<file path="config.mk">
export PLATFORM = asap7
export DESIGN_NAME = response_framer
export DESIGN_NICKNAME = d
export VERILOG_FILES = /design/src/rtl/response_pkg.sv /design/src/rtl/sync_fifo.sv /design/src/rtl/response_framer.sv
export SDC_FILE = /design/constraint.sdc
export NUM_CORES = 1
export LEC_CHECK = 0
export BUFFER_PORTS_ARGS = -buffer_cell BUFx2_ASAP7_75t_R
export CORE_ASPECT_RATIO = 1.75
export CORE_UTILIZATION = 40
export CORNER = TC
export CTS_CLUSTER_DIAMETER = 8
export DETAILED_ROUTE_END_ITERATION = 7
export REMOVE_ABC_BUFFERS = 1
export SKIP_LAST_GASP = 1
export SYNTH_ARGS = -nofsm -noshare
export SYNTH_HDL_FRONTEND = slang
export SYNTH_SLANG_ARGS = --single-unit
</file>
<file path="constraint.sdc">
# times in ps, capacitances in fF
create_clock -name clock -period 880 [get_ports clock]
set_clock_uncertainty 10 [all_clocks]
set_input_delay 132 -clock clock [delete_from_list [all_inputs] [get_ports clock]]
set_output_delay 132 -clock clock [all_outputs]
set_load 5 [all_outputs]
</file>
<file path="src/rtl/response_pkg.sv">
`timescale 1ns/1ps
`default_nettype none
// ============================================================================
// Module  : response_pkg
// Purpose : Shared types and helpers for the response framer: the serialiser
//           state encoding and the request-code to header mapping.
// Ports   : (package, no ports)
// Rev     : 1.0  initial release
// ============================================================================
package response_pkg;

  typedef enum logic [1:0] {
    ST_IDLE   = 2'd0,
    ST_HEADER = 2'd1,
    ST_DATA   = 2'd2,
    ST_CHECK  = 2'd3
  } state_t;

  // Valid codes 1..max_code map to code + offset (wrapping mod 256);
  // code 0 and anything above max_code map to the error header.
  function automatic logic [7:0] map_header(
    input logic [7:0] code,
    input logic [7:0] offset,
    input logic [7:0] max_code,
    input logic [7:0] error_code
  );
    if ((code != 8'd0) && (code <= max_code)) begin
      return code + offset;
    end
    return error_code;
  endfunction

endpackage
`default_nettype wire

</file>
<file path="src/rtl/sync_fifo.sv">
`timescale 1ns/1ps
`default_nettype none
// ============================================================================
// Module  : sync_fifo
// Purpose : Single-clock FIFO with show-ahead read data.
// Ports   : clock, reset (sync, active-high)
//           push, wr_data       - write side; ignored when full
//           pop                 - read side; ignored when empty
//           rd_data             - head entry (valid when !empty)
//           full, empty, count  - occupancy status from the registered count
// Rev     : 1.0  initial release
// ============================================================================
module sync_fifo #(
  parameter int WIDTH = 8,
  parameter int DEPTH = 4
) (
  input  logic                     clock,
  input  logic                     reset,
  input  logic                     push,
  input  logic [WIDTH-1:0]         wr_data,
  input  logic                     pop,
  output logic [WIDTH-1:0]         rd_data,
  output logic                     full,
  output logic                     empty,
  output logic [$clog2(DEPTH):0]   count
);

  localparam int PTR_W = $clog2(DEPTH);
  localparam logic [PTR_W-1:0] c_ptr_one  = 1;
  localparam logic [PTR_W:0]   c_cnt_one  = 1;
  localparam logic [PTR_W:0]   c_cnt_full = (PTR_W+1)'(DEPTH);

  logic [WIDTH-1:0] r_mem [DEPTH];
  logic [PTR_W-1:0] r_wr_ptr;
  logic [PTR_W-1:0] r_rd_ptr;
  logic [PTR_W:0]   r_count;
  logic             w_do_push;
  logic             w_do_pop;

  assign full      = (r_count == c_cnt_full);
  assign empty     = (r_count == '0);
  assign count     = r_count;
  assign rd_data   = r_mem[r_rd_ptr];
  assign w_do_push = push && !full;
  assign w_do_pop  = pop && !empty;

  always_ff @(posedge clock) begin
    if (reset) begin
      r_wr_ptr <= '0;
      r_rd_ptr <= '0;
      r_count  <= '0;
    end else begin
      if (w_do_push) r_wr_ptr <= r_wr_ptr + c_ptr_one;
      if (w_do_pop)  r_rd_ptr <= r_rd_ptr + c_ptr_one;
      case ({w_do_push, w_do_pop})
        2'b10:   r_count <= r_count + c_cnt_one;
        2'b01:   r_count <= r_count - c_cnt_one;
        default: r_count <= r_count;
      endcase
    end
  end

  // Storage needs no reset: pointers and count define what is valid.
  always_ff @(posedge clock) begin
    if (w_do_push) r_mem[r_wr_ptr] <= wr_data;
  end

endmodule
`default_nettype wire

</file>
<file path="src/rtl/response_framer.sv">
`timescale 1ns/1ps
`default_nettype none
// ============================================================================
// Module  : response_framer
// Purpose : Queues decoded responses and serialises each one into a UART byte
//           frame: mapped header, payload MSB first, optional XOR checksum.
// Ports   : clock, reset (sync, active-high)
//           in_valid/in_ready, in_code, in_data - response input (FIFO push)
//           tx_valid/tx_ready, tx_byte          - byte stream to the UART
//           frame_done                          - last byte handshake
//           busy                                - FSM active or FIFO non-empty
// Rev     : 1.0  initial release
// ============================================================================
module response_framer #(
  parameter int         DATA_BYTES  = 2,
  parameter int         DEPTH       = 4,
  parameter bit         CHECKSUM_EN = 1'b1,
  parameter logic [7:0] CODE_OFFSET = 8'h11,
  parameter int         MAX_CODE    = 8,
  parameter logic [7:0] ERROR_CODE  = 8'hFF
) (
  input  logic                      clock,
  input  logic                      reset,
  input  logic                      in_valid,
  output logic                      in_ready,
  input  logic [7:0]                in_code,
  input  logic [8*DATA_BYTES-1:0]   in_data,
  output logic                      tx_valid,
  input  logic                      tx_ready,
  output logic [7:0]                tx_byte,
  output logic                      frame_done,
  output logic                      busy
);

  import response_pkg::*;

  localparam int FW    = 8 + 8*DATA_BYTES;
  localparam int IDX_W = (DATA_BYTES > 1) ? $clog2(DATA_BYTES) : 1;
  localparam int CNT_W = $clog2(DEPTH) + 1;
  localparam logic [IDX_W-1:0] c_last_idx = IDX_W'(DATA_BYTES-1);
  localparam logic [IDX_W-1:0] c_idx_one  = 1;
  localparam logic [7:0]       c_max_code = 8'(MAX_CODE);

  logic                    w_push;
  logic                    w_pop;
  logic                    w_fifo_full;
  logic                    w_fifo_empty;
  logic [FW-1:0]           w_fifo_rd;
  logic [CNT_W-1:0]        w_fifo_count;
  logic [CNT_W-1:0]        w_cnt_n;

  state_t                  r_state, w_state_n;
  logic [7:0]              r_code;
  logic [8*DATA_BYTES-1:0] r_data;
  logic [IDX_W-1:0]        r_idx, w_idx_n, w_idx_dec;
  logic [7:0]              r_tx_byte, w_tx_byte_n;
  logic                    r_tx_valid, w_tx_valid_n;
  logic                    r_busy, w_busy_n;

  logic [7:0]              w_bytes [DATA_BYTES];
  logic [7:0]              w_header;
  logic [7:0]              w_head_header;
  logic [7:0]              w_checksum;
  logic                    w_hs;
  logic                    w_last;
  logic                    w_finish;

  sync_fifo #(
    .WIDTH (FW),
    .DEPTH (DEPTH)
  ) u_fifo (
    .clock   (clock),
    .reset   (reset),
    .push    (w_push),
    .wr_data ({in_code, in_data}),
    .pop     (w_pop),
    .rd_data (w_fifo_rd),
    .full    (w_fifo_full),
    .empty   (w_fifo_empty),
    .count   (w_fifo_count)
  );

  // Readiness comes from the registered count only, so a same-cycle pop
  // never opens a full FIFO.
  assign in_ready = !w_fifo_full;
  assign w_push   = in_valid && in_ready;

  for (genvar i = 0; i < DATA_BYTES; i++) begin : g_bytes
    assign w_bytes[i] = r_data[8*i +: 8];
  end

  assign w_header      = map_header(r_code, CODE_OFFSET, c_max_code, ERROR_CODE);
  assign w_head_header = map_header(w_fifo_rd[FW-1 -: 8], CODE_OFFSET, c_max_code, ERROR_CODE);
  assign w_idx_dec     = r_idx - c_idx_one;
  assign w_hs          = r_tx_valid && tx_ready;
  assign w_last        = (r_state == ST_CHECK) ||
                         ((r_state == ST_DATA) && (r_idx == '0) && !CHECKSUM_EN);

  always_comb begin
    w_checksum = w_header;
    for (int i = 0; i < DATA_BYTES; i++) begin
      w_checksum = w_checksum ^ w_bytes[i];
    end
  end

  always_comb begin
    w_state_n    = r_state;
    w_idx_n      = r_idx;
    w_tx_byte_n  = r_tx_byte;
    w_tx_valid_n = r_tx_valid;
    w_pop        = 1'b0;
    w_finish     = 1'b0;

    case (r_state)
      ST_IDLE: begin
        if (!w_fifo_empty) begin
          w_pop     = 1'b1;
          w_state_n = ST_HEADER;
        end
      end
      ST_HEADER: begin
        // Coming from IDLE the frame register was only just loaded, so the
        // header is registered onto the output one cycle later. Back-to-back
        // frames arrive here with the header already presented.
        if (!r_tx_valid) begin
          w_tx_valid_n = 1'b1;
          w_tx_byte_n  = w_header;
        end else if (w_hs) begin
          w_state_n   = ST_DATA;
          w_idx_n     = c_last_idx;
          w_tx_byte_n = w_bytes[c_last_idx];
        end
      end
      ST_DATA: begin
        if (w_hs) begin
          if (r_idx != '0) begin
            w_idx_n     = w_idx_dec;
            w_tx_byte_n = w_bytes[w_idx_dec];
          end else if (CHECKSUM_EN) begin
            w_state_n   = ST_CHECK;
            w_tx_byte_n = w_checksum;
          end else begin
            w_finish = 1'b1;
          end
        end
      end
      ST_CHECK: begin
        if (w_hs) w_finish = 1'b1;
      end
      default: w_state_n = ST_IDLE;
    endcase

    // Chain straight into the next queued response so there is no bubble.
    if (w_finish) begin
      if (!w_fifo_empty) begin
        w_pop       = 1'b1;
        w_state_n   = ST_HEADER;
        w_tx_byte_n = w_head_header;
      end else begin
        w_state_n    = ST_IDLE;
        w_tx_valid_n = 1'b0;
      end
    end
  end

  assign w_cnt_n  = w_fifo_count + CNT_W'(w_push) - CNT_W'(w_pop);
  assign w_busy_n = (w_state_n != ST_IDLE) || (w_cnt_n != '0);

  always_ff @(posedge clock) begin
    if (reset) begin
      r_state    <= ST_IDLE;
      r_idx      <= '0;
      r_tx_byte  <= '0;
      r_tx_valid <= 1'b0;
      r_busy     <= 1'b0;
      r_code     <= '0;
      r_data     <= '0;
    end else begin
      r_state    <= w_state_n;
      r_idx      <= w_idx_n;
      r_tx_byte  <= w_tx_byte_n;
      r_tx_valid <= w_tx_valid_n;
      r_busy     <= w_busy_n;
      if (w_pop) begin
        r_code <= w_fifo_rd[FW-1 -: 8];
        r_data <= w_fifo_rd[8*DATA_BYTES-1:0];
      end
    end
  end

  assign tx_valid   = r_tx_valid;
  assign tx_byte    = r_tx_byte;
  assign busy       = r_busy;
  // Marks the cycle in which the final byte is accepted.
  assign frame_done = r_tx_valid && tx_ready && w_last;

endmodule
`default_nettype wire

</file>
[Word level (Yosys, flattened, before mapping)]
Memories as Yosys holds them, arrays and structs flattened. A register that Yosys moved wholly into a read port is not among the register bits.
Index checks and enable logic that the tools add are counted.
Operators by class
  add/subtract/negate cells: 9
  multiply operators: 0
  div/mod/pow operators: 0
  magnitude comparators: 3
  eq/ne operators: 9
  shift operators: 0
  multiplexer cells: 43
  bitwise gates (word level): 3
  reduce and logical (&&, ||, !) cells: 19
Operator list (count)
  $mux 8: 13
  $mux 1: 18
  $add 8x5->8 const B: 2
  $le 8x4->1 const B: 2
  $mux 2: 8
  $pmux 8 s2: 1
  $reduce_bool 8->1: 2
  $xor 8x8->8: 2
  $logic_and 1x1->1: 7
  $eq 2x2->1 const B: 3
  $ne 2x2->1 const B: 3
  $pmux 2 s3: 1
  $pmux 3 s2: 1
  $reduce_bool 2->1: 3
  $add 2x1->2 const B: 2
  $eq 2x1->1 const B: 2
  $reduce_and 4->1: 1
  $add 3x1->3: 1
  $add 3x1->3 const B: 1
  $eq 3x3->1 const B: 1
  $logic_not 3->1: 1
  $reduce_bool 3->1: 1
  $sub 3x1->3: 1
  $sub 3x1->3 const B: 1
  other kinds (7): 8
Word-level totals
  bits in registers: 44
  bits in latches: 0
  bits in writable memories: 96
  bits in read-only memories: 0
  input port bits: 28
  output and inout bits: 12
  logic and storage cells: 97
  memories kept: 1
Memories
  u_fifo.r_mem: words 4, width 24, rd ports 1, clocked after Yosys merged registers in 1, wr ports 1, line sync_fifo.sv:33  | logic [WIDTH-1:0] r_mem [DEPTH];

[Depth between registers and ports, before layout]
Gate-level depths: netlist of the first run.
  word-level depth: 11
  gate-level depth with buffers: 9
  depth with buffers taken out: 6

[Cells and area by module]
A second synthesis of the first run with hierarchy kept.
Second synthesis, totals
  cell total of the unflattened synthesis: 865
  area total of the unflattened synthesis: 108.184 µm²
By module, submodules not included
  sync_fifo: times used 1, cells an instance 578, area each 72.419 µm², sequential area each 30.618 µm²
  response_framer: times used 1, cells an instance 287, area each 35.765 µm², sequential area each 10.789 µm²

[Least setup slack after synthesis of the first run]
Ideal clock, no wire load.
  path type: input to register
  start: input tx_ready
  end: register r_tx_byte[3] (netlist: tx_byte[3])
  library setup time: 6.8 ps
  arrival: 391.8 ps
  required time: 863.2 ps
  path slack: 471.5 ps
  stages: 8
  buffers on the path: 2
  path through: BUFx3 INVx2 OR5x1 BUFx6f OR3x1 OR4x1 OR4x1 OA211x2
Between the ends
  longest elaborated chain between the ends: 6
  elaborated cells on any way between the ends: 9
  classes of those cells: mux: 8; reduce/logical: 1
Ends and longest elaborated chain
  start: declaration: line response_framer.sv:29  | input logic tx_ready,
  $logic_and 1x1->1 (*): line response_framer.sv:95  | assign w_hs = r_tx_valid && tx_ready;
  $mux 8: line response_framer.sv:128  | end else if (w_hs) begin
  $mux 8: line response_framer.sv:125  | if (!r_tx_valid) begin
  $pmux 8 s2: line response_framer.sv:114  | case (r_state)
  $mux 8: line response_framer.sv:155  | if (!w_fifo_empty) begin
  $mux 8 (*): line response_framer.sv:154  | if (w_finish) begin
  end signal: assignment: line response_framer.sv:181  | r_tx_byte <= w_tx_byte_n;
  end: declaration: line response_framer.sv:56  | logic [7:0] r_tx_byte, w_tx_byte_n;
Every way passes the cells marked *; elsewhere a longest branch is shown, timed or not.
A chain may end at the register's enable or synchronous reset.

==> results of run 1 <==
## logic make-up (layout without fill, tap and decap cells)
kind of cell               after synthesis  after routing  synth area share, %
AOI/OAI and AO/OA                      258            258                 26.5
buffers and inverters                  158            175                 8.61
xor gates and xnor gates                11             11                 1.72
and+or+nand+nor                        263            263                 22.8
adders and majority gates                1              1                0.128
DFF                                    142            142                 40.3
## worst paths after layout
path / slack (ps) / cells after the start / to / startpoint
max: 398 / 7 / tx_byte[5] / flop
min: 56 / 2 / flop / u_fifo.r_rd_ptr[0]
max reg2reg: 398 / 7 / tx_byte[5] / flop
min reg2reg: 56 / 2 / flop / u_fifo.r_rd_ptr[0]
## metal layers
| layer | part of all wire [%] | global-route usage [%] | up-vias |
|---|---|---|---|
| M7 | 0 | 0 | - |
| M6 | 0 | 0 | 0 |
| M5 | 2.3 | 2.46 | 0 |
| M4 | 4.8 | 2.09 | 29 |
| M3 | 54 | 16.8 | 184 |
| M2 | 39 | 15.1 | 3634 |
| M1 | - | - | 2811 |
## power by group
part	total [mW]	switching, mW	internal, mW
Combinational	0.427	0.203	0.224
Clock	0.226	0.0768	0.149
Sequential	0.405	0.0713	0.334
## state kept, by name, summed over array words and instances (netlist names), named ones only
register         flops
tx_valid             1
r_data              16
r_code               8
r_idx                1
u_fifo.r_rd_ptr      2
r_state              2
u_fifo.r_wr_ptr      2
busy                 1
u_fifo.r_mem        96
u_fifo.count         3
tx_byte              8
## through the flow
step / power (mW) / cells / hold WS, ps / area (sq um) / worst slack (ps)
floorplan: 0.783 / 773 / 56.1 / 98.3 / 296
global placement: 0.838 / 974 / 58.1 / 106 / 386
detailed placement: 0.840 / 974 / 58.2 / 106 / 375
CTS: 1.06 / 1006 / 55.4 / 113 / 401
global route: 1.10 / 1006 / 55.3 / 113 / 382
finish: 1.06 / 1006 / 56.0 / 113 / 398
## layout make-up
type | instances | area share, %
well taps | 156 | 4.04
inverters | 98 | 3.82
clock inverters | 3 | 0.194
multi-input cells | 533 | 46.7
repair buffers | 45 | 2.99
clock buffers | 29 | 5.56
flip-flops and latches | 142 | 36.8
## worst register-to-register path, stage by stage, from the launching register on
cell      delay, ps
DFFHQNx3        127
BUFx3           110
NAND2x1          27
OA211x2          40
AO21x1           30
OR4x1            51
AO21x1           37
OA211x2          42
## placed cells by master, fill, tap and decap left out, types with 7 or more instances in the layout
cell type and instances:
OA21x2 9, NAND2x1 57, AOI211x1 8, OR3x1 34, AND2x2 20, NOR2x1 111, AND3x1 14, OAI21x1 7
INVx1 97, XNOR2x2 10, OR2x2 8, AOI21x1 7, OA211x2 77, DFFHQNx1 141, BUFx10 19, OR4x1 7
BUFx2 40, AO21x1 136
==> results.toml, run 1 <==
[route]
wl_m3_um = 1050
m2_length_um = 755
m4_length_um = 93
drc = 0
post_drt_wl_per_cell_um = 1.93
ant_nets = 0
vias = 6658
drtPass1Iterations = 4
routed_wl_um = 1940
via_per_inst = 6.62
drtIter0Drc = 203

[synth]
yosysWarningCount = 1
synth_cell_types = 34
synth_top_area_share_pct = 40.3
ys.flop_type = "DFFHQNx1"
synth_area_per_cell_sq_um = 0.123
yosysTopAreaCell = "DFFHQNx1"
seq_area_frac_synth_pct = 40.3
synthTopCellsByArea = "DFFHQNx1 (40%), AO21x1 (12%), NOR2x1 (9.4%), OA211x2 (8.7%), NAND2x1 (4.8%)"
netlist_instances = 833
ys_ff_latch = 142
ys_async_sr_fraction_pct = 0
synth.most_common_cell = "DFFHQNx1"
syn_area_sq_um = 103
yosys-top-cells-count = "DFFHQNx1 (142), AO21x1 (136), NOR2x1 (111)"

[critical_path]
cp_top_family = "compound AO/OA/AOI/OAI gates"
worstPathRequired_ps = 946
path_class = "flop to flop"
path_cells = "BUFx3 > NAND2x1 > OA211x2 > AO21x1 > OR4x1 > AO21x1 > OA211x2"
worst_path_largest_cell_delay_ps = 127
crit_fanout = 51
cp-start-kind = "flop"
critPathSlowestCell = "DFFHQNx3"
critPathCaptureType = "flop"
critPathArrivalTime_ps = 548
crit_buf_inv = 1

[sta]
tightestPinTransition_ps = 233
fin_crit_sh_pct = 54.8
rsz0062_at_grt = "false"
setup_tns_ps = 0
setup_violations = 0
maxSlewHeadroom_pct = 27.1
hold_violations = 0
period_needed_ps = 482
slew_violations = 0
fmax_ghz = 2.07

[global_route]
grtUsageTotal_pct = 7.56
grt_pass1_vias = 6357
gr-total-overflow = 0
grt_pass1_wl_um = 3110
grt_max_degree = 52

[clock_tree]
clockBufferDepth = 2
postCtsHoldBufs = 0
clk_latency_ps = 87
clock_sinks = 142
numCtsBuffers = 17
htreeDepth = 4
clkTransAtPathRegs_ps = 15
cts-root-buf = "BUFx4"
cts_setup_buffers = 0
cts_tree = "built"
post_cts_resized = 0

[job]
maxCapViolCount = 0

[finish]
layout.nets = 865
n_fill_cell = 1340
area_growth_pct = 9.61
regArea_sq_um = 41.4
multi_input_area_sq_um = 52.6
post-route-util_pct = 44.5
antenna_cells = 0
drive_gt1_share_pct = 24.8

[floorplan]
die_y_um = 23.2
row_count = 78
die_w_um = 14.1
die_area_sq_um = 328
fp.coreArea_sq_um = 254
io-pin-count = 40
start_util_pct = 40.6

[placement]
gp_congestion = 0.523
dpl.hpwl_um = 1320
port_buffers = 39

[power]
power_density_nw_per_um2 = 9390
power_leakage_nw = 91.8
vdd_drop_max_v = 0.00183

[run_status]
status = "complete, no violations"

[min_path]
hold_class = "flop to flop"
Note: power is estimated with default switching activity, not from simulation.
==> inputs of run 2 (changes only) <==
clock period = 435 ps   (was 880 ps; I/O delays follow)
==> results.toml, run 2 (synthesis gave the netlist of run 1 again) <==
[placement]
port_buffers = 39
dpl_cell_area_sq_um = 107
dpl.hpwl_um = 1370
gp_congestion = 0.523
dp_slack_ps = 79.3

[clock_tree]
htreeDepth = 4
clkTransAtPathRegs_ps = 15
numCtsBuffers = 17
clock_sinks = 142
post_cts_resized = 0
cts-root-buf = "BUFx4"
clockBufferDepth = 2
clk_latency_ps = 85
cts_tree = "built"

[finish]
largestRegisters = "u_fifo.r_mem: 96 flops, r_data: 16 flops"
stdcell_area_sq_um = 115
final_common_cell = "DFFHQNx1"
area_growth_pct = 12.2
regMostFlops = "u_fifo.r_mem"
layout.nets = 900
largest_reg_flops = 96
layout_common_cells = "DFFHQNx1 (141), AO21x1 (136), NOR2x1 (111), INVx1 (97), OA211x2 (77)"
post-route-util_pct = 45.5
antenna_cells = 0
drive_gt1_share_pct = 27.8

[run_status]
status = "complete, no violations"

[sta]
fin_crit_sh_pct = 84.8
period_needed_ps = 369
slew_violations = 0
setup_ws_ps = 66.2
rsz0062_at_grt = "false"
setup_tns_ps = 0
maxSlewHeadroom_pct = 34.9
tightestPinTransition_ps = 208
hold_violations = 0
setup_violations = 0
fmax_ghz = 2.71

[route]
drtIter0Drc = 144
post_drt_wl_per_cell_um = 1.86
m4_length_um = 98
wl_m3_um = 1030
drtPass1Iterations = 4
routed_wl_um = 1940
drc = 0
vias = 6773
m2_length_um = 762
via_per_inst = 6.51
ant_nets = 0

[floorplan]
start_util_pct = 40.6
die_area_sq_um = 328
die_w_um = 14.1
row_count = 78
io-pin-count = 40
die_y_um = 23.2
fp.coreArea_sq_um = 254

[power]
vdd_drop_max_v = 0.00395
power_leakage_nw = 95.4
power_density_nw_per_um2 = 18500

[critical_path]
critPathArrivalTime_ps = 294
crit_fanout = 12
path_class = "flop to output pin"
worst_path_largest_cell_delay_ps = 85
critPathSlowestCell = "DFFHQNx1"
worstPathRequired_ps = 360
critPathCaptureType = "output pin"
cp-start-kind = "flop"
path_cells = "OR4x1 > INVx1 > BUFx2"

[global_route]
grtUsageTotal_pct = 7.55
grt_pass1_wl_um = 3120
gr-total-overflow = 0
grt_pass1_vias = 6437
grt_max_degree = 49

[job]
maxCapViolCount = 0

[min_path]
hold_class = "input pin to flop"
run 2: worst paths after layout:
path,end,slack (ps),start,depth (start not counted)
max,frame_done,66,r_state[0],3
min,u_fifo.r_mem[0][11],13,in_data[11],3
max reg2reg,tx_byte[7],68,flop,5
min reg2reg,flop,54,u_fifo.r_rd_ptr[0],2
run 2: worst max-delay path: cells and delay by family (launching register included):
kind	cells	cell delay [ps]
AND/OR/NAND/NOR	1	67
flip-flops	1	85
buffers and inverters	2	56
run 2: through the flow:
step / power, mW / std cells / hold slack (ps)
after global routing: 2.21 / 1041 / 6.19
after detailed placement: 1.70 / 984 / 58.8
final: 2.14 / 1041 / 12.8
after global placement: 1.70 / 984 / 57.8
after CTS: 2.15 / 1041 / 8.04
after floorplan: 1.58 / 773 / 50.0
run 2: routing by layer:
metal	vias up	GRT usage, %	part of all wire [%]
M6	0	0	0
M1	2881	-	-
M7	-	0	0
M2	3670	15.3	39
M4	30	2.06	5.1
M3	192	16.8	53
M5	0	2.30	2.1
run 2: final cells by class:
class	instances	area, sq um
Fill cell	1370	138
Clock buffer	28	5.96
Timing Repair Buffer	80	6.30
Inverter	98	4.30
Sequential cell	142	41.4
Multi-Input combinational cell	533	52.6
Clock inverter	4	0.292
Tap cell	156	4.55
run 2: where the power goes:
| part | internal, mW | switching (mW) |
|---|---|---|
| sequential | 0.675 | 0.140 |
| clock | 0.289 | 0.154 |
| combinational | 0.460 | 0.417 |
| total | 1.42 | 0.711 |
run 2: what timing repair did:
action | in CTS | in global routing
hold buffers | 25 | 0
setup buffers | 0 | 0
hold endpoints to repair | 96 | 0
==> inputs of run 3 (changes only) <==
clock period = 340 ps   (was 435 ps; I/O delays follow)
==> results.toml, run 3 (synthesis gave the netlist of run 1 again) <==
[clock_tree]
clock_sinks = 142
clkTransAtPathRegs_ps = 15
post_cts_resized = 0
clk_latency_ps = 85
clockBufferDepth = 2
htreeDepth = 4
cts-root-buf = "BUFx4"
cts_tree = "built"
numCtsBuffers = 17

[critical_path]
path_class = "flop to flop"
crit_fanout = 5
rr_startpoint = "u_fifo.count[0]"
critPathCaptureType = "flop"
critPathArrivalTime_ps = 399
ff2ff_path_depth = 6
worstPathRequired_ps = 406
r2r-end = "tx_byte[7]"
r2r_slack_ps = 7
cp-start-kind = "flop"

[floorplan]
start_util_pct = 40.6
die_area_sq_um = 328
die_y_um = 23.2
fp.coreArea_sq_um = 254
io-pin-count = 40
row_count = 78
die_w_um = 14.1

[global_route]
gr-total-overflow = 0
grt_max_degree = 39
grt_pass1_wl_um = 3320
grt_pass1_vias = 6829
grtUsageTotal_pct = 8.06

[finish]
antenna_cells = 0
area_growth_pct = 16.0
final_common_cell = "DFFHQNx1"
largestRegisters = "u_fifo.r_mem: 96 flops, r_data: 16 flops"
largest_reg_flops = 96
drive_gt1_share_pct = 32.5
n_fill_cell = 1411
final_cells = 1102
regMostFlops = "u_fifo.r_mem"
layout.nets = 961
layout_common_cells = "DFFHQNx1 (141), AO21x1 (136), NOR2x1 (111), BUFx2 (101), INVx1 (97)"

[route]
dr.max_layer_used = "M5"
m4_length_um = 89
drc = 0
post_drt_wl_per_cell_um = 1.88
via_per_inst = 6.38
wl_m3_um = 1130
routed_wl_um = 2070
drtIter0Drc = 137
drtPass1Iterations = 4
m2_length_um = 812
ant_nets = 0
vias = 7027

[sta]
period_needed_ps = 333
fin_crit_sh_pct = 97.9
hold_violations = 0
tightestPinTransition_ps = 125
timing.hold.ws_ps = 10.6
fmax_ghz = 3.00
rsz0062_at_grt = "false"
maxSlewHeadroom_pct = 60.9
slew_violations = 0
setup_violations = 0

[job]
maxCapViolCount = 0

[run_status]
status = "complete, no violations"

[placement]
dp_cells = 1017
port_buffers = 39
gp_congestion = 0.546
dpl.hpwl_um = 1530

[min_path]
holdPathEnd = "r_state[0]"
min_path_cells = 4
hold_class = "input pin to flop"
holdCritStartpoint = "reset"

[power]
vdd_drop_max_v = 0.00555
power_leakage_nw = 101
power_density_nw_per_um2 = 22900
-- run 3: worst max-delay path by stage --
stage / start / endpoint / slack [ps] / depth (start not counted)
floorplan: flop / tx_byte[3] / -244 / 6
finish: u_fifo.count[0] / tx_byte[7] / 7 / 6
detailed placement: u_fifo.count[0] / tx_byte[7] / 17 / 6
global placement: u_fifo.count[0] / tx_byte[6] / 19 / 6
global route: u_fifo.count[0] / tx_byte[6] / 0.3 / 6
CTS: tx_valid / frame_done / 10 / 4
-- run 3: report_power, final --
group | total [mW] | internal, mW | switching, mW
sequential | 1.03 | 0.872 | 0.159
clock | 0.444 | 0.263 | 0.181
combinational | 1.25 | 0.653 | 0.599
-- run 3: critical path, cell delays in order (launching register included) --
cell and delay, ps:
DFFHQNx1 65, AND3x2 29, OR5x1 57, OR3x1 33
OR4x1 50, AO21x1 36, OA211x2 42
-- run 3: layout make-up --
| type | instances | area (sq um) | share of cell area (%) |
|---|---|---|---|
| Multi-Input combinational cell | 533 | 52.6 | 44.1 |
| Timing Repair Buffer | 141 | 11.7 | 9.81 |
| Inverter | 98 | 4.30 | 3.61 |
| Clock buffer | 31 | 4.65 | 3.90 |
| Tap cell | 156 | 4.55 | 3.81 |
| Clock inverter | 1 | 0.0729 | 0.0611 |
| Sequential cell | 142 | 41.4 | 34.7 |
-- run 3: layer usage --
layer  vias to the layer above  track usage (%)
M1                        3003                -
M2                        3795             16.5
M3                         202             18.2
M4                          27             2.20
M5                           0             1.96
M6                           0                0
M7                           -                0
-- run 3: per-stage QoR --
step           total power, mW  area, sq um  setup TNS (ps)  setup WS [ps]  utilization, %
6_report                  2.73          119               0           7.09            47.0
5_1_grt                   2.82          119               0          0.281            47.0
4_1_cts                   2.74          119               0           9.56            47.0
3_5_place_dp              2.29          111               0           16.9            43.7
3_3_place_gp              2.29          111               0           19.0            43.7
2_1_floorplan             2.03         98.3          -12274           -244               -
-- run 3: timing repair --
item                                    in CTS  in global routing
endpoints found under the setup margin       1                  0
hold buffers                                49                  3
hold endpoints to repair                   104                 10
setup buffers                                1                  0
